## src/rtl/peripheral_mpi_pkg.sv

```systemverilog
// Shared types for the MPI peripheral egress path: arbiter state encoding
// and the pointer-width helper used by the VC multiplexer.
package peripheral_mpi_pkg;

    typedef enum logic {
        IDLE   = 1'b0,
        LOCKED = 1'b1
    } state_t;

    // Channel-index width: $clog2(n), but never narrower than one bit.
    function automatic int ptr_width(input int n);
        return (n > 1) ? $clog2(n) : 1;
    endfunction

endpackage

```

## src/rtl/peripheral_mpi_vc_mux_if.sv

```systemverilog
// Bundle of the N ingress flit streams and the single merged egress link.
// The slave modport is the multiplexer's view, the master modport the environment's.
interface peripheral_mpi_vc_mux_if #(
    parameter int NOC_FLIT_WIDTH = 32,
    parameter int N              = 2
);

    logic [N*NOC_FLIT_WIDTH-1:0] in_flit;
    logic [N-1:0]                in_last;
    logic [N-1:0]                in_valid;
    logic [N-1:0]                in_ready;
    logic [NOC_FLIT_WIDTH-1:0]   out_flit;
    logic                        out_last;
    logic                        out_valid;
    logic                        out_ready;
    logic [N-1:0]                out_sel;

    modport master (
        output in_flit,
        output in_last,
        output in_valid,
        output out_ready,
        input  in_ready,
        input  out_flit,
        input  out_last,
        input  out_valid,
        input  out_sel
    );

    modport slave (
        input  in_flit,
        input  in_last,
        input  in_valid,
        input  out_ready,
        output in_ready,
        output out_flit,
        output out_last,
        output out_valid,
        output out_sel
    );

endinterface

```

## src/rtl/peripheral_mpi_skid.sv

```systemverilog
// Two-entry valid/ready skid register: full throughput, one cycle latency,
// upstream ready comes straight from a flop.
module peripheral_mpi_skid #(
    parameter int WIDTH = 35
) (
    input  logic             clk,
    input  logic             rst,
    input  logic [WIDTH-1:0] in_data,
    input  logic             in_valid,
    output logic             in_ready,
    output logic [WIDTH-1:0] out_data,
    output logic             out_valid,
    input  logic             out_ready
);

    logic [WIDTH-1:0] main_q, main_d;
    logic [WIDTH-1:0] skid_q, skid_d;
    logic             main_valid_q, main_valid_d;
    logic             skid_valid_q, skid_valid_d;
    logic             push;
    logic             pop;

    // Emptied entries are cleared so the outputs read zero whenever invalid.
    always_comb begin
        pop          = main_valid_q & out_ready;
        push         = in_valid & ~skid_valid_q;
        main_d       = main_q;
        main_valid_d = main_valid_q;
        skid_d       = skid_q;
        skid_valid_d = skid_valid_q;
        if (skid_valid_q) begin
            if (pop) begin
                main_d       = skid_q;
                main_valid_d = 1'b1;
                skid_d       = '0;
                skid_valid_d = 1'b0;
            end
        end else if (push) begin
            if (!main_valid_q || pop) begin
                main_d       = in_data;
                main_valid_d = 1'b1;
            end else begin
                skid_d       = in_data;
                skid_valid_d = 1'b1;
            end
        end else if (pop) begin
            main_d       = '0;
            main_valid_d = 1'b0;
        end
    end

    always_ff @(posedge clk) begin
        if (rst) begin
            main_q       <= '0;
            main_valid_q <= 1'b0;
            skid_q       <= '0;
            skid_valid_q <= 1'b0;
        end else begin
            main_q       <= main_d;
            main_valid_q <= main_valid_d;
            skid_q       <= skid_d;
            skid_valid_q <= skid_valid_d;
        end
    end

    assign in_ready  = ~skid_valid_q;
    assign out_data  = main_q;
    assign out_valid = main_valid_q;

endmodule

```

## src/rtl/peripheral_mpi_vc_mux.sv

```systemverilog
// Packet-atomic round-robin N-to-1 flit multiplexer for the MPI NoC egress.
// Define PERIPHERAL_MPI_VC_MUX_REG_EN to register the output through a skid stage.
module peripheral_mpi_vc_mux
    import peripheral_mpi_pkg::*;
#(
    parameter int NOC_FLIT_WIDTH = 32,
    parameter int N              = 2
) (
    input logic                    clk,
    input logic                    rst,
    peripheral_mpi_vc_mux_if.slave bus
);

    localparam int             PW       = ptr_width(N);
    localparam logic [PW-1:0]  LAST_IDX = PW'(N - 1);

    state_t                    state_q, state_d;
    logic [PW-1:0]             ptr_q, ptr_d;
    logic [PW-1:0]             owner_q, owner_d;

    logic [NOC_FLIT_WIDTH-1:0] flit_arr [N];
    logic [PW-1:0]             rr_grant;
    logic                      rr_found;
    logic [PW-1:0]             grant;
    logic                      mux_valid;
    logic                      mux_last;
    logic [NOC_FLIT_WIDTH-1:0] mux_flit;
    logic [N-1:0]              mux_sel;
    logic [N-1:0]              in_ready_int;
    logic                      link_ready;
    logic                      xfer;

    // First requester at or after start, wrapping; MSB flags that one exists.
    function automatic logic [PW:0] rr_search(input logic [N-1:0] valid,
                                              input logic [PW-1:0] start);
        logic [PW:0]   result;
        logic [PW-1:0] idx;
        result = '0;
        for (int k = N - 1; k >= 0; k--) begin
            idx = PW'((int'(start) + k) % N);
            if (valid[idx]) result = {1'b1, idx};
        end
        return result;
    endfunction

    function automatic logic [PW-1:0] next_idx(input logic [PW-1:0] i);
        return (i == LAST_IDX) ? '0 : i + PW'(1);
    endfunction

    always_comb begin
        for (int i = 0; i < N; i++) begin
            flit_arr[i] = bus.in_flit[i*NOC_FLIT_WIDTH +: NOC_FLIT_WIDTH];
        end
    end

    always_ff @(posedge clk) begin
        if (rst) begin
            state_q <= IDLE;
            ptr_q   <= '0;
            owner_q <= '0;
        end else begin
            state_q <= state_d;
            ptr_q   <= ptr_d;
            owner_q <= owner_d;
        end
    end

    always_comb begin
        state_d = state_q;
        ptr_d   = ptr_q;
        owner_d = owner_q;
        case (state_q)
            IDLE: begin
                if (xfer) begin
                    if (mux_last) begin
                        ptr_d = next_idx(grant);
                    end else begin
                        state_d = LOCKED;
                        owner_d = grant;
                    end
                end
            end
            LOCKED: begin
                if (xfer && mux_last) begin
                    state_d = IDLE;
                    ptr_d   = next_idx(owner_q);
                end
            end
            default: state_d = IDLE;
        endcase
    end

    // While locked only the owner is looked at; everything is muted in reset.
    always_comb begin
        {rr_found, rr_grant} = rr_search(bus.in_valid, ptr_q);
        grant        = (state_q == LOCKED) ? owner_q : rr_grant;
        mux_valid    = ~rst & ((state_q == LOCKED) ? bus.in_valid[owner_q] : rr_found);
        mux_flit     = '0;
        mux_last     = 1'b0;
        mux_sel      = '0;
        in_ready_int = '0;
        if (mux_valid) begin
            mux_flit       = flit_arr[grant];
            mux_last       = bus.in_last[grant];
            mux_sel[grant] = 1'b1;
        end
        if (!rst && ((state_q == LOCKED) || rr_found)) begin
            in_ready_int[grant] = link_ready;
        end
        xfer = mux_valid & link_ready;
    end

    assign bus.in_ready = in_ready_int;

`ifdef PERIPHERAL_MPI_VC_MUX_REG_EN
    localparam int SKID_W = NOC_FLIT_WIDTH + 1 + N;

    logic [SKID_W-1:0] skid_out;
    logic              skid_in_ready;

    peripheral_mpi_skid #(
        .WIDTH (SKID_W)
    ) u_skid (
        .clk       (clk),
        .rst       (rst),
        .in_data   ({mux_sel, mux_last, mux_flit}),
        .in_valid  (mux_valid),
        .in_ready  (skid_in_ready),
        .out_data  (skid_out),
        .out_valid (bus.out_valid),
        .out_ready (bus.out_ready)
    );

    assign link_ready   = skid_in_ready;
    assign bus.out_flit = skid_out[NOC_FLIT_WIDTH-1:0];
    assign bus.out_last = skid_out[NOC_FLIT_WIDTH];
    assign bus.out_sel  = skid_out[SKID_W-1 -: N];
`else
    assign link_ready    = bus.out_ready;
    assign bus.out_flit  = mux_flit;
    assign bus.out_last  = mux_last;
    assign bus.out_valid = mux_valid;
    assign bus.out_sel   = mux_sel;
`endif

endmodule

```

## src/flat_wrapper.sv

```systemverilog
// flat-port wrapper written by rule: the top's interface ports become plain ports
module peripheral_mpi_vc_mux_flat import peripheral_mpi_pkg::*;
#(
    parameter int NOC_FLIT_WIDTH = 32,
    parameter int N              = 2
)
  (clk, rst, bus_in_flit, bus_in_last, bus_in_valid, bus_out_ready, bus_in_ready, bus_out_flit, bus_out_last, bus_out_valid, bus_out_sel);
  peripheral_mpi_vc_mux_if #(.NOC_FLIT_WIDTH(NOC_FLIT_WIDTH), .N(N)) bus_i ();
  input logic clk;
  input logic rst;
  input wire logic [$bits(bus_i.in_flit)-1:0] bus_in_flit;
  input wire logic [$bits(bus_i.in_last)-1:0] bus_in_last;
  input wire logic [$bits(bus_i.in_valid)-1:0] bus_in_valid;
  input wire logic [$bits(bus_i.out_ready)-1:0] bus_out_ready;
  output wire logic [$bits(bus_i.in_ready)-1:0] bus_in_ready;
  output wire logic [$bits(bus_i.out_flit)-1:0] bus_out_flit;
  output wire logic [$bits(bus_i.out_last)-1:0] bus_out_last;
  output wire logic [$bits(bus_i.out_valid)-1:0] bus_out_valid;
  output wire logic [$bits(bus_i.out_sel)-1:0] bus_out_sel;
  assign bus_i.in_flit = bus_in_flit;
  assign bus_i.in_last = bus_in_last;
  assign bus_i.in_valid = bus_in_valid;
  assign bus_i.out_ready = bus_out_ready;
  assign bus_in_ready = bus_i.in_ready;
  assign bus_out_flit = bus_i.out_flit;
  assign bus_out_last = bus_i.out_last;
  assign bus_out_valid = bus_i.out_valid;
  assign bus_out_sel = bus_i.out_sel;
  peripheral_mpi_vc_mux #(.NOC_FLIT_WIDTH(NOC_FLIT_WIDTH), .N(N)) u_core (.clk(clk), .rst(rst), .bus(bus_i));
endmodule
```

## config.mk

```make
export PLATFORM = asap7
export DESIGN_NAME = peripheral_mpi_vc_mux_flat
export DESIGN_NICKNAME = d
export VERILOG_FILES = /design/src/rtl/peripheral_mpi_pkg.sv /design/src/rtl/peripheral_mpi_vc_mux_if.sv /design/src/rtl/peripheral_mpi_skid.sv /design/src/rtl/peripheral_mpi_vc_mux.sv /design/src/flat_wrapper.sv
export SDC_FILE = /design/constraint.sdc
export NUM_CORES = 1
export LEC_CHECK = 0
export BUFFER_PORTS_ARGS = -buffer_cell BUFx2_ASAP7_75t_R
export CORE_ASPECT_RATIO = 1.25
export CORE_UTILIZATION = 41
export CORNER = TC
export DETAILED_ROUTE_END_ITERATION = 10
export MAX_ROUTING_LAYER = M5
export PLACE_DENSITY = 0.89
export SLEW_MARGIN = 0
export SYNTH_ARGS = -nofsm -noshare
export SYNTH_HDL_FRONTEND = slang
export SYNTH_SLANG_ARGS = --single-unit
```

## constraint.sdc

```tcl
# times in ps, capacitances in fF
create_clock -name clk -period 400 [get_ports clk]
set_input_delay 80 -clock clk [delete_from_list [all_inputs] [get_ports clk]]
set_output_delay 80 -clock clk [all_outputs]
set_load 0.5 [all_outputs]
```

After elaboration in Yosys (flattened, before gate mapping)
Index checks and enable logic that the tools add are counted.
- magnitude comparators: 6
- bitwise gates (word level): 7
- $add $sub $neg: 3
- reduce and logical (&&, ||, !) cells: 7
- equal/unequal tests: 3
- multiplexer cells: 31
- operators with widths (operator ; count):
    32-bit two-way mux ; 4
    1-bit two-way mux ; 20
    1-bit by 2-bit less-than comparator with 1-bit output (second input constant) ; 4
    2-bit two-way mux ; 4
    3-bit AND reduction ; 2
    2-bit by 1-bit inequality test with 1-bit output (second input constant) ; 2
    1-bit case mux with 2 select lines ; 2
    1-bit adder (second input constant) ; 3
    1-bit logical AND ; 3
    1-bit inverter ; 3
    1-bit AND ; 2
    2-bit AND ; 1
    2-bit greater-or-equal comparator (second input constant) ; 1
    2-bit inequality test (second input constant) ; 1
    1-bit inverter with 2-bit output ; 1
    1-bit demux with 1-bit select ; 1
    1-bit greater-or-equal comparator (second input constant) ; 1
    1-bit logical NOT ; 1
    1-bit logical OR ; 1
- logic and storage cells: 60
- output and inout bits: 38
- register bits: 3

Depth between registers and ports, before layout
Gate-level depths: netlist of run 1.
- word-level depth: 12
- mapped depth: 7

Worst setup path after synthesis of run 1
Ideal clock, no wire load.
- path kind: input port to output port
- start point: in bus_in_valid[0]
- end point: out bus_out_flit[11]
- buffers on the path: 2
- required time: 320.0 ps
- data arrival time: 219.7 ps
- stages: 6
- path slack: 100.3 ps
- path through: AND2x2 > AO21x1 > OA21x2 > BUFx3 > BUFx2 > AND2x2
- word-level cells in the longest chain between the ends: 10
- ends and longest elaborated chain (item ; line ; source):
    from (decl) ; flat_wrapper.sv:13 ; input wire logic [$bits(bus_i.in_valid)-1:0] bus_in_valid;
    1-bit two-way mux (not written as such) (2 in series) ; peripheral_mpi_vc_mux.sv:41 ; if (valid[idx]) result = {1'b1, idx};
    2-bit two-way mux (2 in series) ; peripheral_mpi_vc_mux.sv:41 ;
    1-bit two-way mux ; peripheral_mpi_vc_mux.sv:96 ; grant = (state_q == LOCKED) ? owner_q : rr_grant;
    1-bit inverter with 2-bit output (not written as such) ; peripheral_mpi_vc_mux.sv:103 ; mux_flit = flit_arr[grant];
    32-bit two-way mux (not written as such) (3 in series) ; peripheral_mpi_vc_mux.sv:103 ;
    32-bit two-way mux * ; peripheral_mpi_vc_mux.sv:102 ; if (mux_valid) begin
    to (decl) ; flat_wrapper.sv:16 ; output wire logic [$bits(bus_i.out_flit)-1:0] bus_out_flit;
Every way passes the cells marked *; elsewhere a longest branch is shown, timed or not. The select of a mux whose other input is x is not followed.

Final worst setup path of run 1
- start point: in bus_in_valid[0]
- end point: out bus_out_flit[22]
Same word-level chain as after synthesis.

==> results.json, run 1 <==
{
  "avgSynthCellArea_um2": 0.09676,
  "ys.warnings.count": 1,
  "sequential_area_share_after_synthesis_pct": 6.322,
  "cts.root.buffer_cell": "BUFx2_ASAP7_75t_R",
  "tritoncts": "done",
  "hold_viol_final": 0,
  "syn-instance-count": 143,
  "ys_async_sr_fraction_pct": 0,
  "drv.max_cap_violation_count": 0,
  "synth_top_area_share_pct": 42.36,
  "timing.clock.skew_ps": 1.134,
  "port_buffers": 108,
  "synth_common_cells": "AND2x2_ASAP7_75t_R (67), AO21x1_ASAP7_75t_R (36), AND2x4_ASAP7_75t_R (5), BUFx3_ASAP7_75t_R (5)",
  "final_util_pct": 70.34,
  "num_vias": 1549,
  "drt_first_iter_violations": 14,
  "worstReg2RegEnd": "u_core.ptr_q",
  "min-delay-path-class": "register to register",
  "setup_repair_after_global_routing_missed_its_margin": "false",
  "wp_data_arrival_ps": 293,
  "die_x_um": 7.195,
  "kind_of_end_point_of_the_critical_path": "primary output",
  "count_of_clock_tree_sinks": 3,
  "post-cts-setup-buffers": 0,
  "io_pins": 109,
  "drcViolationCount": 0,
  "clk_latency_ps": 34,
  "routed_wirelength_um": 415,
  "die_height_um": 8.494,
  "grt_overflow": 0,
  "cts.clk_slew.worst_paths_ps": 9,
  "final_nets": 318,
  "n_antenna_cell": 0,
  "run_status": "complete, no violations",
  "max-clock-path-buffers": 2,
  "synth_nets": 214,
  "ys_ff_latch": 3,
  "design.die.area_um2": 61.11,
  "via_count_of_the_first_global_routing_pass": 1542,
  "floorplan.core_area_um2": 31.86,
  "postCtsResizedCells": 0,
  "synth_top_cells_by_area": "AND2x2_ASAP7_75t_R (42%), AO21x1_ASAP7_75t_R (23%), DFFHQNx1_ASAP7_75t_R (6.3%)",
  "synth.most_common_cell": "AND2x2_ASAP7_75t_R",
  "global_route.usage.total_pct": 10.37,
  "max_freq_mhz": 2682,
  "yosysUniqueCellTypes": 19,
  "syn_to_final_growth_pct": 61.97,
  "finalMaxSlewViolations": 0,
  "worst_path_max_delay_cell": "OA21x2_ASAP7_75t_R",
  "setup_slack_of_the_worst_register_to_register_path_ps": 149,
  "peakVddDrop_uv": 2286,
  "timing.critical_path.cells": "BUFx2, AND2x2, OA21x2, AND2x2, AO21x1, AND2x4, BUFx2",
  "post_cts_hold_buffer_count": 0,
  "hold_depth": 2,
  "setup-violations-final": 0,
  "antenna_left": 0,
  "vias_per_cell": 5.305,
  "regToRegStartpoint": "u_core.owner_q",
  "synth_area_leader_cell": "AND2x2_ASAP7_75t_R",
  "worstPathRequired_ps": 320,
  "hpwlAfterDp_um": 353,
  "worst_slew_pin_slew_ps": 136.6,
  "synthFlopType": "DFFHQNx1_ASAP7_75t_R",
  "initial_core_utilization_pct": 43.43,
  "routed_wire_length_per_instance_um": 1.421,
  "hold_path_startpoint": "u_core.ptr_q",
  "cellLeakagePower_uw": 0.02135,
  "relSlewSlack_pct": 57.30,
  "cts_made_buffers": 3,
  "row_count": 23,
  "reg2reg_depth": 5,
  "part_of_the_cycle_the_worst_path_needs_pct": 93.21,
  "fin_tns_setup_ps": 0,
  "crit_path_start_kind": "input port",
  "htree_num_levels": 1,
  "critical_path_class": "input port to primary output",
  "fin_crit_ps": 372.8,
  "area_of_the_mapped_netlist_um2": 13.84,
  "cp_slowest_stage_delay_ps": 59,
  "timing.hold.worst_endpoint": "u_core.ptr_q",
  "gpl.final_weighted_congestion": 0.5259,
  "largest_net_degree_at_the_start_of_global_routing": 40,
  "power.density_cell_area_mw_per_mm2": 3951,
  "timing.critical_path.fanout_max": 35,
  "drive_gt1_share_pct": 77.64,
  "detailedRoute.firstPassIterationCount": 2,
  "grt_pass1_wl_um": 632
}
==> how the worst max path moves through the flow <==
| stage | start | end | slack (ps) |
|---|---|---|---|
| 6_report | bus_in_valid[0] | bus_out_flit[22] | 27 |
| 5_1_grt | u_core.state_q | bus_out_flit[3] | 17 |
| 4_1_cts | u_core.state_q | bus_out_flit[22] | 30 |
| 3_5_place_dp | bus_in_valid[0] | bus_out_flit[22] | 31 |
| 3_3_place_gp | bus_in_valid[0] | bus_out_flit[31] | 34 |
| 2_1_floorplan | bus_in_valid[0] | bus_out_flit[11] | 100 |
==> per-stage QoR <==
| stage | instance area (um2) | worst slack [ps] | power (uW) | std cells | hold WS, ps |
|---|---|---|---|---|---|
| finish | 22.41 | 27.18 | 88.55 | 292 | 75.04 |
| detailed placement | 22.12 | 31.27 | 74.84 | 288 | 75.66 |
| CTS | 22.41 | 30.36 | 89.34 | 292 | 75.92 |
| floorplan | 13.84 | 100.3 | 54.60 | 143 | 68.81 |
| global placement | 22.12 | 33.81 | 74.10 | 288 | 74.69 |
| global route | 22.41 | 17.11 | 92.17 | 292 | 78.45 |
==> critical path: cells and delay by family <==
kind	cells	cell delay [ps]
buffers and inverters	2	37
AND/OR/NAND/NOR	3	83
AO/OA/AOI/OAI	2	83
==> cell type report <==
type,count,area [um2]
tap,46,1.341
clock buffer,4,0.2916
timing repair buffer,110,8.106
inverter,3,0.1312
multi-input combinational,126,11.66
sequential,3,0.8748
fill,195,9.448
==> state kept, by name, indices dropped and copies added (netlist names) <==
register,count
u_core.state_q,1
u_core.owner_q,1
u_core.ptr_q,1
==> cell usage in the layout, fill, tap and decap left out, types with 2 or more instances in the layout <==
cell type,Yosys,final
OA211x2_ASAP7_75t_R,2,2
NAND2x1_ASAP7_75t_R,3,3
INVx1_ASAP7_75t_R,3,3
AND2x4_ASAP7_75t_R,5,5
OA21x2_ASAP7_75t_R,2,2
AO21x1_ASAP7_75t_R,36,36
BUFx2_ASAP7_75t_R,2,112
NOR2x1_ASAP7_75t_R,4,4
AND2x2_ASAP7_75t_R,67,67
DFFHQNx1_ASAP7_75t_R,3,3
==> cell families after synthesis <==
group / after synthesis / share of synthesized area (%)
buf+inv: 14 / 9.378
flops: 3 / 6.322
compound gates: 41 / 26.77
simple gates: 85 / 57.53
==> routing by layer <==
metal	GRT usage (%)	wire, um
M7	-	0
M6	-	0
M5	5.678	51
M4	3.477	57
M3	14.18	165
M2	16.14	142
==> where the power goes <==
| part | internal, uW | switching, uW |
|---|---|---|
| clock | 9.94 | 4.51 |
| sequential | 9.90 | 0.596 |
| combinational | 40.8 | 22.8 |
| total | 60.6 | 27.9 |
(Power assumes the default switching activity.)
==> run 2: changes to the inputs <==
- BUFFER_PORTS_ARGS: -buffer_cell BUFx2_ASAP7_75t_R -> default
- CORE_MARGIN: default -> 1.5
- CORE_UTILIZATION: 41 -> 60
- DONT_BUFFER_PORTS: default -> 1
- MAX_ROUTING_LAYER: M5 -> default
- PLACE_DENSITY: 0.89 -> 0.8
==> run 2 against run 1 <==
  * Largest power group unchanged
  * Non-clock buffer count fell by 109
  * Fmax fell by 1.3%
  * Highest routed layer is now M7
  * Worst setup slack got worse by 5.0 ps
  * Critical path depth down 2
==> results.json, run 2 (synthesized netlist as in run 1, its figures left out) <==
{
  "crit_end": "bus_out_flit[21]",
  "global_route.usage.total_pct": 7.527,
  "drcViolationCount": 0,
  "postCtsResizedCells": 0,
  "cts_made_buffers": 3,
  "layout_commonest_cell": "AND2x2_ASAP7_75t_R",
  "worstPathRequired_ps": 320,
  "final_nets": 209,
  "grt_pass1_wl_um": 576,
  "die_height_um": 8.369,
  "io_pins": 109,
  "multi_input_area_um2": 11.66,
  "initial_core_utilization_pct": 63.22,
  "cts.clk_slew.worst_paths_ps": 11,
  "num_vias": 1185,
  "n_fill_cell": 134,
  "grt_overflow": 0,
  "regToRegStartpoint": "u_core.state_q",
  "tritoncts": "done",
  "drt_first_iter_violations": 26,
  "worst_slew_pin_slew_ps": 130.2,
  "max-clock-path-buffers": 2,
  "cts.root.buffer_cell": "BUFx2_ASAP7_75t_R",
  "post-cts-setup-buffers": 0,
  "crit_path_start_kind": "register",
  "row_count": 19,
  "worstReg2RegEnd": "u_core.ptr_q",
  "vias_per_cell": 6.771,
  "setup_slack_of_the_worst_register_to_register_path_ps": 146,
  "design.die.area_um2": 61.05,
  "hold_viol_final": 0,
  "wp_data_arrival_ps": 298,
  "seqCellArea_um2": 0.8748,
  "part_of_the_cycle_the_worst_path_needs_pct": 94.45,
  "die_x_um": 7.295,
  "via_count_of_the_first_global_routing_pass": 1194,
  "critical_path_class": "register to primary output",
  "timing.clock.skew_ps": 2.271,
  "cellLeakagePower_uw": 0.01266,
  "relSlewSlack_pct": 59.30,
  "worstSetupStartpoint": "u_core.state_q",
  "n_antenna_cell": 0,
  "finalMaxSlewViolations": 0,
  "reg2reg_depth": 5,
  "setup_repair_after_global_routing_missed_its_margin": "false",
  "mostFrequentLayoutCells": "AND2x2_ASAP7_75t_R (67), AO21x1_ASAP7_75t_R (36), AND2x4_ASAP7_75t_R (5)",
  "hpwlAfterDp_um": 346.4,
  "min-delay-path-class": "input port to register",
  "routed_wire_length_per_instance_um": 2.269,
  "run_status": "complete, no violations",
  "power.density_cell_area_mw_per_mm2": 4775,
  "post_cts_hold_buffer_count": 0,
  "routed_wirelength_um": 397,
  "wl_m4_um": 73,
  "syn_to_final_growth_pct": 2.743,
  "floorplan.core_area_um2": 21.88,
  "fin_crit_ps": 377.8,
  "clk_latency_ps": 36,
  "count_of_clock_tree_sinks": 3,
  "max_freq_mhz": 2647,
  "drive_gt1_share_pct": 59.85,
  "drv.max_cap_violation_count": 0,
  "gpl.final_weighted_congestion": 0.5454,
  "port_buffers": 0,
  "highest-signal-layer": "M7",
  "kind_of_end_point_of_the_critical_path": "primary output",
  "htree_num_levels": 1,
  "largest_net_degree_at_the_start_of_global_routing": 40,
  "detailedRoute.firstPassIterationCount": 2,
  "timing.critical_path.fanout_max": 35,
  "wirelength_m2_um": 104,
  "largest_registers": "u_core.owner_q (1), u_core.ptr_q (1), u_core.state_q (1)",
  "peakVddDrop_uv": 980.3,
  "antenna_left": 0,
  "fin_tns_setup_ps": 0,
  "route.m3.wl_um": 155,
  "setup-violations-final": 0,
  "final_util_pct": 64.96
}
run 2: how the worst min path moves through the flow:
stage / to / cells past startpoint / start
finish: u_core.ptr_q / 2 / rst
CTS: u_core.ptr_q / 2 / rst
detailed placement: u_core.ptr_q / 2 / u_core.ptr_q
global placement: u_core.ptr_q / 2 / u_core.ptr_q
global route: u_core.ptr_q / 2 / rst
floorplan: u_core.ptr_q / 2 / u_core.ptr_q
run 2: area by class of cell:
cell class / count / share of cell area, %
inverters: 3 / 0.9231
clock buffers: 4 / 2.051
flip-flops and latches: 3 / 6.154
well taps: 38 / 7.795
multi-input cells: 126 / 82.05
repair buffers: 1 / 1.026
run 2: layer usage:
metal	vias up	global-route usage, %
M7	-	0.8876
M6	2	0
M5	2	5.594
M4	61	5.430
M3	139	13.41
M2	526	12.59
M1	455	-
run 2: where the power goes:
group | switching, uW | total (uW) | internal, uW
registers | 1.08 | 11.0 | 9.90
clock network | 5.09 | 15.0 | 9.95
logic | 16.8 | 41.9 | 25.1
run 2: per-stage QoR:
step                setup slack (ps)  power (uW)  cells  instance area, um2  hold slack, ps
floorplan                      100.3       54.60    143               13.84           68.81
global placement               71.11       52.87    171               13.92           71.35
detailed placement             66.15       53.52    171               13.92           71.00
CTS                            27.20       68.32    175               14.22           57.65
global route                   11.23       71.19    175               14.22           56.13
finish                         22.19       67.88    175               14.22           57.73
run 2: critical path, stage by stage (launching register included):
cell	delay, ps
DFFHQNx1_ASAP7_75t_R	77
NAND2x1_ASAP7_75t_R	35
OA21x2_ASAP7_75t_R	68
AND2x2_ASAP7_75t_R	37
AO21x1_ASAP7_75t_R	18
AND2x4_ASAP7_75t_R	20
